==> config.mk <==
export PLATFORM = ihp-sg13g2
export DESIGN_NAME = ram_arbiter
export DESIGN_NICKNAME = d
export VERILOG_FILES = /design/src/rtl/ram_pkg.sv /design/src/rtl/ram_arbiter.sv
export SDC_FILE = /design/constraint.sdc
export NUM_CORES = 1
export LEC_CHECK = 0
export BUFFER_PORTS_ARGS = -buffer_cell sg13g2_buf_4
export CORE_AREA = 24 24 89 92
export DETAILED_ROUTE_END_ITERATION = 10
export DIE_AREA = 0 0 113 116
export HOLD_SLACK_MARGIN = 0.03
export PLACE_DENSITY_LB_ADDON = 0.05
export SYNTH_ARGS = -nofsm -noshare
export SYNTH_HDL_FRONTEND = slang
export SYNTH_SLANG_ARGS = --single-unit
==> constraint.sdc <==
create_clock -name clk -period 1.2 [get_ports clk]
set_input_delay 0.12 -clock clk [delete_from_list [all_inputs] [get_ports clk]]
set_output_delay 0.12 -clock clk [all_outputs]
set_load 0.005 [all_outputs]
==> src/rtl/ram_pkg.sv <==
// Shared RAM geometry defaults and requester IDs used by the arbiter and its block RAM.
package ram_pkg;

    localparam int DEF_RAM_WIDTH     = 16;
    localparam int DEF_RAM_ADDR_BITS = 14;

    // Requester IDs double as the arbiter's registered read-owner encoding.
    localparam logic [1:0] ID_NONE = 2'd0;
    localparam logic [1:0] VID     = 2'd1;
    localparam logic [1:0] CPU     = 2'd2;

endpackage

==> src/rtl/ram_arbiter.sv <==
// Two-requester RAM arbiter: video has priority, CPU is forced through after STARVE_LIMIT denials.
module ram_arbiter
    import ram_pkg::*;
#(
    parameter int RAM_WIDTH     = DEF_RAM_WIDTH,
    parameter int RAM_ADDR_BITS = DEF_RAM_ADDR_BITS,
    parameter int STARVE_LIMIT  = 4
) (
    input  logic                     clk,
    input  logic                     rst_n,
    input  logic                     vid_req,
    input  logic [RAM_ADDR_BITS-1:0] vid_addr,
    output logic                     vid_gnt,
    output logic                     vid_rvalid,
    output logic [RAM_WIDTH-1:0]     vid_rdata,
    input  logic                     cpu_req,
    input  logic                     cpu_we,
    input  logic [RAM_ADDR_BITS-1:0] cpu_addr,
    input  logic [RAM_WIDTH-1:0]     cpu_wdata,
    output logic                     cpu_gnt,
    output logic                     cpu_rvalid,
    output logic [RAM_WIDTH-1:0]     cpu_rdata,
    output logic                     ram_en,
    output logic                     ram_wr_en,
    output logic [RAM_ADDR_BITS-1:0] ram_addr,
    output logic [RAM_WIDTH-1:0]     ram_din,
    input  logic [RAM_WIDTH-1:0]     ram_dout
);

    localparam logic [3:0] LIMIT = 4'(STARVE_LIMIT);

    logic [3:0] starve_q, starve_d;
    logic [1:0] owner_q, owner_d;
    logic       cpu_force;

    always_comb begin
        cpu_force = cpu_req && (starve_q == LIMIT);
        // Grants are gated by rst_n so reset silences the RAM without waiting for a clock.
        vid_gnt   = rst_n && vid_req && !cpu_force;
        cpu_gnt   = rst_n && cpu_req && (!vid_req || cpu_force);

        ram_en    = vid_gnt || cpu_gnt;
        ram_wr_en = cpu_gnt && cpu_we;
        ram_addr  = vid_gnt ? vid_addr : cpu_addr;
        ram_din   = cpu_wdata;

        starve_d = starve_q;
        if (!cpu_req || cpu_gnt) begin
            starve_d = 4'd0;
        end else if (starve_q != LIMIT) begin
            starve_d = starve_q + 4'd1;
        end

        owner_d = ID_NONE;
        if (vid_gnt) begin
            owner_d = VID;
        end else if (cpu_gnt && !cpu_we) begin
            owner_d = CPU;
        end
    end

    always_ff @(posedge clk or negedge rst_n) begin
        if (!rst_n) begin
            starve_q <= 4'd0;
            owner_q  <= ID_NONE;
        end else begin
            starve_q <= starve_d;
            owner_q  <= owner_d;
        end
    end

    assign vid_rvalid = (owner_q == VID);
    assign cpu_rvalid = (owner_q == CPU);
    assign vid_rdata  = ram_dout;
    assign cpu_rdata  = ram_dout;

endmodule

# Word level (Yosys, flattened, before mapping)
# Cells that the tools add are included.
[op_classes] add_sub_neg=1 eq_ne=4 n_mux=5 n_reduce_logical=15
[ops] operator="14-bit 2-to-1 mux" n=1
[ops] operator="4-bit 2-to-1 mux" n=2
[ops] operator="1-bit logical AND" n=7
[ops] operator="4-bit by 1-bit adder with 4-bit output, second input constant" n=1
[ops] operator="4-bit by 3-bit == test with 1-bit output, second input constant" n=1
[ops] operator="1-bit zero test" n=4
[ops] operator="2-bit 2-to-1 mux" n=2
[ops] operator="4-bit by 3-bit != test with 1-bit output, second input constant" n=1
[ops] operator="1-bit logical OR" n=3
[ops] operator="2-bit by 1-bit == test with 1-bit output, second input constant" n=1
[ops] operator="2-bit == test, second input constant" n=1
[ops] operator="2-bit nonzero test" n=1
[totals] ff_bits=6 input_bits=65 output_inout_bits=68 wordCells=27

# Depth between registers and ports, before layout
# Gate-level depths: netlist (run 1).
[logic_depth] word_depth=7 mapped_depth=5 depth_no_buf=3

# Worst setup path before layout (run 1)
# No wires, ideal clock.
[synth_path] path_kind="register to output" from="register starve_q[0]" to="output ram_addr[10]" arrival_ns=0.818 t_required_ns=1.080 slack_ns=0.262 path_stages_with_launch=6 n_path_buf=2 cell_sequence="dfrbpq_1 -> or3_1 -> o21ai_1 -> buf_4 -> buf_16 -> mux2_1"
[synth_between] elab_chain_len=5
[synth_lines] element="from (decl)" line="ram_arbiter.sv:32" rtl="logic [3:0] starve_q, starve_d;"
[synth_lines] element="from (signal assigned)" line="ram_arbiter.sv:67" rtl="starve_q <= starve_d;"
[synth_lines] element="4-bit by 3-bit == test with 1-bit output" line="ram_arbiter.sv:37" rtl="cpu_force = cpu_req && (starve_q == LIMIT);"
[synth_lines] element="1-bit logical AND" line="ram_arbiter.sv:37"
[synth_lines] element="1-bit zero test" line="ram_arbiter.sv:39" rtl="vid_gnt = rst_n && vid_req && !cpu_force;"
[synth_lines] element="1-bit logical AND" line="ram_arbiter.sv:39"
[synth_lines] element="14-bit 2-to-1 mux" line="ram_arbiter.sv:44" rtl="ram_addr = vid_gnt ? vid_addr : cpu_addr;"
[synth_lines] element="to (decl)" line="ram_arbiter.sv:25" rtl="output logic [RAM_ADDR_BITS-1:0] ram_addr,"
# Every way passes these cells.

# Final worst setup path (run 1)
[layout_path] from="register starve_q[1]" to="output ram_addr[2]"
# The elaborated chain is that of the path after synthesis.

==> results of run 1 <==
-- registers in the layout, indices dropped and copies added (netlist names) --
| name | count |
|---|---|
| owner_q | 2 |
| starve_q | 4 |
-- cell type report --
class                   count  area [µm²]  area share, %
multi-input cells          40         512           30.6
repair buffers             59         820           49.0
clock buffers               3        27.2           1.63
inverters                   3        16.3          0.976
flip-flops and latches      6         298           17.8
-- cell usage in the layout (no fill, tap or decap), drive strengths merged, types with 2 or more instances in the layout --
cell,n
nor2,3
inv,3
nor2b,2
nand3,2
mux2,14
dfrbpq,6
o21ai,3
buf,62
or2,3
a21oi,3
nand2,4
-- per-stage QoR --
step,setup TNS (ns),worst slack (ns),instances,utilization (%)
3_5_place_dp,0,0.0912,104,38.3
6_report,0,0.0346,111,40.2
5_1_grt,-0.285,-0.0327,111,40.2
4_1_cts,0,0.00619,109,39.7
3_3_place_gp,0,0.117,104,38.3
2_1_floorplan,0,0.262,99,-
-- power by group through the flow --
stage / clock network (W) / logic [W] / registers, W
after floorplan: 0 / 0.0000996 / 0.000287
after global placement: 0 / 0.000180 / 0.000287
after detailed placement: 0 / 0.000180 / 0.000288
after CTS: 0.0000951 / 0.000188 / 0.000285
after global routing: 0.000104 / 0.000203 / 0.000285
final: 0.0000912 / 0.000188 / 0.000285
-- worst max-delay path, stage by stage (launching register included) --
cell and delay [ns]:
dfrbpq_2 0.19, or3_1 0.16, o21ai_1 0.13, buf_4 0.16, mux2_2 0.18, buf_4 0.08
-- per-layer routing --
layer	wire length [µm]	global-route usage [%]	vias up
Metal4	28	0.246	0
Metal2	2480	10.8	267
Metal1	-	-	302
Metal5	0	0	-
Metal3	1390	5.46	15
-- what timing repair did --
item                                    4_1_cts  5_1_grt
endpoints found under the setup margin       14       14
setup buffers                                 2        2
resized for setup                             5        1
pin swaps                                     2        2
hold buffers                                  0        0
-- worst paths after layout --
path | endpoint | cells past startpoint | slack, ns | start
max | ram_addr[2] | 5 | 0.03 | starve_q[1]
max reg2reg | owner_q[1] | 5 | 0.34 | starve_q[1]
min reg2reg | starve_q[3] | 2 | 0.34 | starve_q[3]
max in group asynchronous | owner_q[0] | 2 | 0.79 | rst_n
min in group asynchronous | starve_q[0] | 2 | 0.39 | rst_n
min | owner_q[1] | 2 | 0.16 | vid_req
-- logic make-up (layout without fill, tap and decap cells) --
logic type,after synthesis,after routing,share of synthesized area (%)
buf+inv,53,65,34.6
simple gates,17,17,12.0
mux,14,14,21.4
compound gates,7,7,5.62
flops,6,6,24.0
xor+xnor,2,2,2.37
==> results.tsv, run 1 <==
metric	value	unit
period_minus_slack	1.17	ns
synth.area.top_cells	buf_1 (28%), dfrbpq_1 (24%), mux2_1 (13%), mux2_2 (8.1%), buf_16 (3.7%)	
wire_per_inst	35.1	µm
power_leakage	172	nW
fp.dieArea	13100	µm²
postPlaceCellArea	1600	µm²
grt.overflow.total	0	
cap_violations	0	
slew_headroom	91.3	%
antenna_cells	0	
rows	17	
hp-class	in -> reg	
power	0.000564	W
swShare	18.1	%
p_int	0.000462	W
grt_pass1_vias	615	
start_util	29.5	%
synth_top_area_share	28.4	%
endpoint_kind	primary output	
p_per_area	337	nW/µm²
cts.htree.levels	1	
synthTopCellsByCount	buf_1 (48), mux2_1 (9), dfrbpq_1 (6)	
syn-num-nets	164	
synth.lib_cells_used.distinct	21	
post-route-cell-area	1670	µm²
crit_arrival	1.05	ns
power_frac_clock	16.2	%
num_vias	584	
seqPwrFrac	50.5	%
holdWs	0.162	ns
rsz0062_at_grt	yes	
finalCritPeriodShare	97.1	%
pin_count	133	
drt_iter0_markers	31	
yosys.area.top_type	buf_1	
synth.most_common_cell	buf_1	
worstPathRequired	1.08	ns
slew_violations	0	
yosysSeqAreaShare	24.0	%
grt_max_degree	9	
grt_pass1_wl	5310	µm
status	completed	
drc	0	
p_switching	0.000102	W
syn_area	1230	µm²
cts.clk_slew.worst_paths	0.04	ns
core	4160	µm²
cts_tree	done	
final-hold-violation-count	0	
fp.dieW	113	µm
avgSynthCellArea	12.4	µm²
p_comb_share	33.3	%
drive_gt1_share	59.5	%
io_buffers	52	
fin_worst_skew	0.00114	ns
drv_fanout	0	
drt-total-wl	3900	µm
dr.pass1.iters	4	
cts_root_buf	buf_2	
clock_path_buffers	2	
path_class	reg -> out	
cp_max_fo	7	
num-fill-cells	264	
fin_nets	178	
grt_use_total	4.00	%
cts_buffers	3	
clock-sinks	6	
synthCells	99	
yosys_warnings	1	
clkLatencyLatePin	0.14	ns
ir_drop	1.33	mV
tightest_slew	0.218	ns
antenna_found_initial	0	
well_tap_count	0	
worstSetupStartpointType	flop	
die_h	116	µm
area_delta_synth_final	36.4	%
hpwl	3520	µm
drtAntennaViolNets	0	
yosys_most_used_dff	dfrbpq_1	
max_freq	858	MHz
ys_ff_latch	6	
final-setup-viol-count	0	
viasPerCell	5.26	
place.gp.congestion	0.538	
Note: power is estimated with default switching activity, not from simulation.
==> inputs of run 2 (changes only) <==
==> constraint.sdc (replaced) <==
create_clock -name clk -period 1.1 [get_ports clk]
set_input_delay 0.11 -clock clk [delete_from_list [all_inputs] [get_ports clk]]
set_output_delay 0.11 -clock clk [all_outputs]
set_load 0.005 [all_outputs]
==> results.tsv, run 2 (same netlist as run 1, synthesis figures left out) <==
metric	value	unit
grt.overflow.total	0	
antenna_cells	0	
num-fill-cells	283	
drv_fanout	0	
cp_num_cells	5	
ir_drop	4.15	mV
grt_pass1_vias	654	
violations	setup timing	
final-seq-area	296	µm²
fp.dieArea	13100	µm²
grt_pass1_wl	5590	µm
worstSetupStartpointType	flop	
slew_violations	0	
setup_tns	-0.507	ns
timing.rr.end	owner_q[0]	
regMostFlops	starve_q	
multi_input_area	517	µm²
viasPerCell	5.13	
slew_headroom	92.5	%
ff2ff_path_depth	4	
finalCritPeriodShare	104	%
r2r_start	starve_q[0]	
well_tap_count	0	
cts_hold_buf	0	
cp_max_fo	7	
final-setup-viol-count	14	
path_class	reg -> out	
cts_root_buf	buf_2	
grtUsagemetal2	11.5	%
io_buffers	52	
whs_path_depth	2	
pin_count	133	
drt-total-wl	3860	µm
fin_nets	179	
holdWs	0.148	ns
largest_reg_flops	4	
clkLatencyLatePin	0.15	ns
area_delta_synth_final	38.0	%
final-hold-violation-count	0	
final_common_cell	buf_4	
startpoint	starve_q[0]	
fp.dieW	113	µm
fin_worst_skew	0.00314	ns
start_util	29.5	%
endpoint_kind	primary output	
tightest_slew	0.188	ns
hpwl	3540	µm
grt_max_degree	9	
status	finished with violations	
grt-busiest-layer	Metal2	
cp_cell_sequence	or3_1, o21ai_1, buf_4, mux2_2, buf_4	
rows	17	
slowest_stage	mux2_2	
hp-class	in -> reg	
period_minus_slack	1.14	ns
place.gp.congestion	0.529	
crit_arrival	1.03	ns
grt_use_metal3	5.63	%
grt_use_total	4.18	%
clock_path_buffers	2	
cts_tree	done	
cp-endpoint	ram_addr[0]	
postLayoutSetupSlackWorst	-0.0411	ns
drc	0	
wire_per_inst	34.5	µm
drt_iter0_markers	47	
clock-sinks	6	
drive_gt1_share	58.9	%
power_leakage	167	nW
cap_violations	0	
r2r_setup_slack	0.31	ns
cts.htree.levels	1	
crit_family	buffers and inverters	
grtUsagemetal4	0.246	%
final_cell_mix	buf_4 (53), mux2_1 (9), buf_1 (6)	
cts_buffers	3	
crit_buf_inv	2	
slowest_delay	0.19	ns
rsz0062_at_grt	yes	
die_h	116	µm
core	4160	µm²
num_vias	574	
cts.clk_slew.worst_paths	0.04	ns
dr.pass1.iters	3	
drtAntennaViolNets	0	
worstPathRequired	0.99	ns
antenna_found_initial	0	
p_per_area	363	nW/µm²
cpMostUsedCell	buf_4	
top_regs	starve_q x4, owner_q x2	
max_freq	876	MHz
-- run 2: cell types whose count changed in the layout (fill, tap and decap cells not counted), sizes merged --
cell  before  now
buf       62   63
-- run 2: report_power, final --
| group | total [W] | switching (W) | internal (W) |
|---|---|---|---|
| Sequential | 0.000309 | 0.00000275 | 0.000306 |
| Combinational | 0.000204 | 0.0000617 | 0.000143 |
| Clock | 0.000101 | 0.0000477 | 0.0000535 |
-- run 2: worst min-delay path by stage --
stage	from	end	slack [ns]
floorplan	vid_req	owner_q[1]	0.18
finish	vid_req	owner_q[1]	0.15
global placement	cpu_wdata[14]	ram_din[14]	0.22
CTS	vid_req	owner_q[1]	0.15
global route	rst_n	starve_q[2]	0.15
detailed placement	cpu_wdata[14]	ram_din[14]	0.22
-- run 2: timing repair --
action | in CTS | in global routing
pin swaps | 2 | 3
endpoints found under the setup margin | 14 | 17
setup buffers | 2 | 1
hold endpoints to repair | 0 | 0
gates resized for setup | 2 | 4
cloned | 0 | 0
-- run 2: layout make-up --
class	count	share of cell area [%]
Clock buffer	3	1.61
Inverter	3	0.965
Sequential cell	6	17.5
Timing Repair Buffer	60	49.4
Multi-Input combinational cell	40	30.5
-- run 2: metrics by stage --
step                util [%]  power (W)  instance area [µm²]  std cells  worst slack, ns
global route            40.7   0.000648                 1690        112           -0.133
floorplan                  -   0.000422                 1230         99            0.172
detailed placement      38.9   0.000514                 1620        107           0.0761
finish                  40.7   0.000614                 1690        112          -0.0411
CTS                     40.2   0.000622                 1670        112          -0.0651
global placement        38.9   0.000514                 1620        107            0.103
-- run 2: routing by layer --
metal   vias to the layer above  routed length (µm)
Metal1                      303                   -
Metal2                      256                2480
Metal3                       15                1350
Metal4                        0                  28
Metal5                        -                   0
==> inputs of run 3 (changes only) <==
--- a/config.mk
+++ b/config.mk
@@ -6,9 +6,9 @@
 export NUM_CORES = 1
 export LEC_CHECK = 0
 export BUFFER_PORTS_ARGS = -buffer_cell sg13g2_buf_4
-export CORE_AREA = 24 24 89 92
+export CORE_AREA = 24 24 93 96
 export DETAILED_ROUTE_END_ITERATION = 10
-export DIE_AREA = 0 0 113 116
+export DIE_AREA = 0 0 117 120
 export HOLD_SLACK_MARGIN = 0.03
 export PLACE_DENSITY_LB_ADDON = 0.05
 export SYNTH_ARGS = -nofsm -noshare
==> constraint.sdc (replaced) <==
create_clock -name clk -period 1 [get_ports clk]
set_input_delay 0.1 -clock clk [delete_from_list [all_inputs] [get_ports clk]]
set_output_delay 0.1 -clock clk [all_outputs]
set_load 0.005 [all_outputs]
==> results.tsv, run 3 (same netlist as run 1, synthesis figures left out) <==
metric	value	unit
whs_path_depth	2	
fin_nets	182	
max_freq	862	MHz
num-fill-cells	304	
wire_per_inst	35.8	µm
drtAntennaViolNets	0	
place.gp.congestion	0.488	
cp_cell_sequence	or3_1, o21ai_1, buf_2, mux2_2, buf_4	
core	4670	µm²
area_delta_synth_final	39.3	%
grt_pass1_wl	5590	µm
clock_path_buffers	2	
die_h	120	µm
finalCritPeriodShare	116	%
slew_violations	0	
final_cell_mix	buf_4 (52), mux2_1 (9), buf_1 (9)	
start_util	26.3	%
fp.dieArea	14000	µm²
final-setup-viol-count	15	
grt.overflow.total	0	
power_leakage	200	nW
cts.htree.levels	1	
rows	18	
power	0.000675	W
io_buffers	52	
postLayoutSetupSlackWorst	-0.160	ns
viasPerCell	5.10	
period_minus_slack	1.16	ns
crit_family	buffers and inverters	
regMostFlops	starve_q	
route.metal3.wl	1290	µm
cts_tree	done	
post-route-cell-area	1710	µm²
slowest_delay	0.20	ns
fp.dieW	117	µm
dp_cells	111	
rsz0062_at_grt	yes	
cts_buffers	3	
drt_iter0_markers	36	
cts_hold_buf	0	
power_frac_clock	16.4	%
holdWs	0.152	ns
cts_root_buf	buf_2	
p_int	0.000552	W
cp_num_cells	5	
largest_reg_flops	4	
antenna_found_initial	0	
clock-sinks	6	
violations	setup timing	
drv_fanout	0	
final_common_cell	buf_4	
drc	0	
slowest_stage	mux2_2	
tightest_slew	0.204	ns
postPlaceCellArea	1650	µm²
grt_pass1_vias	641	
seqPwrFrac	50.1	%
p_switching	0.000123	W
dr_wl_metal4	78	µm
p_comb_share	33.5	%
cts.clk_slew.worst_paths	0.04	ns
ff2ff_path_depth	4	
final-hold-violation-count	0	
ir_drop	1.40	mV
p_per_area	395	nW/µm²
cp_max_fo	6	
grt_max_degree	9	
wl_metal2	2750	µm
startpoint	starve_q[1]	
hp-class	in -> reg	
final_core_utilization	36.6	%
hpwl	3860	µm
grt_use_total	3.95	%
drt-total-wl	4120	µm
fin_cells	115	
path_class	reg -> out	
worstPathRequired	0.90	ns
crit_arrival	1.06	ns
r2r_start	starve_q[1]	
top_regs	starve_q x4, owner_q x2	
num_vias	586	
hp-start	vid_req	
clkLatencyLatePin	0.14	ns
pin_count	133	
endpoint_kind	primary output	
worstSetupStartpointType	flop	
cap_violations	0	
crit_buf_inv	2	
fin_worst_skew	0.000803	ns
slew_headroom	91.9	%
antenna_cells	0	
dr.pass1.iters	4	
swShare	18.2	%
well_tap_count	0	
drive_gt1_share	56.5	%
status	finished with violations	
## run 3: cell count changes in the layout (fill, tap and decap cells not counted)
cell	delta
nand2_2	-1
nand2_1	+1
buf_1	+3
dfrbpq_2	-1
a21oi_2	+1
a21oi_1	-1
dfrbpq_1	+1
buf_4	-1
buf_2	+1
## run 3: power by group through the flow
stage          clock, W  sequential [W]  combinational [W]
3_5_place_dp          0        0.000342           0.000227
6_report       0.000111        0.000338           0.000226
4_1_cts        0.000116        0.000338           0.000229
3_3_place_gp          0        0.000342           0.000227
5_1_grt        0.000128        0.000338           0.000244
2_1_floorplan         0        0.000344           0.000120
## run 3: final cells by class
class	count	area, µm²	share of cell area, %
Clock buffer	3	27.2	1.59
Inverter	3	16.3	0.955
Multi-Input combinational cell	40	519	30.4
Sequential cell	6	294	17.2
Timing Repair Buffer	63	853	49.9
## run 3: worst paths after layout
check | to | slack (ns)
max | ram_addr[2] | -0.16
max in group asynchronous | owner_q[0] | 0.60
min reg2reg | starve_q[0] | 0.38
min | owner_q[1] | 0.15
max reg2reg | owner_q[0] | 0.18
min in group asynchronous | starve_q[0] | 0.37
## run 3: metal layers
metal | GRT usage [%] | part of all wire [%] | up-vias
Metal5 | 0 | 0 | -
Metal4 | 0.341 | 1.9 | 0
Metal3 | 4.87 | 31 | 27
Metal2 | 11.6 | 67 | 248
Metal1 | - | - | 311
## run 3: per-stage QoR
stage	TNS, ns	setup slack [ns]
after floorplan	0	0.0818
after global placement	-0.202	-0.0264
after detailed placement	-0.473	-0.0474
after CTS	-2.54	-0.195
after global routing	-3.86	-0.276
final	-2.03	-0.160
## run 3: timing repair
action                     CTS  global route
setup buffers                1             0
setup endpoints to repair   15            17
pin swaps                    1             2
resized for setup            0             3
cloned                       0             0
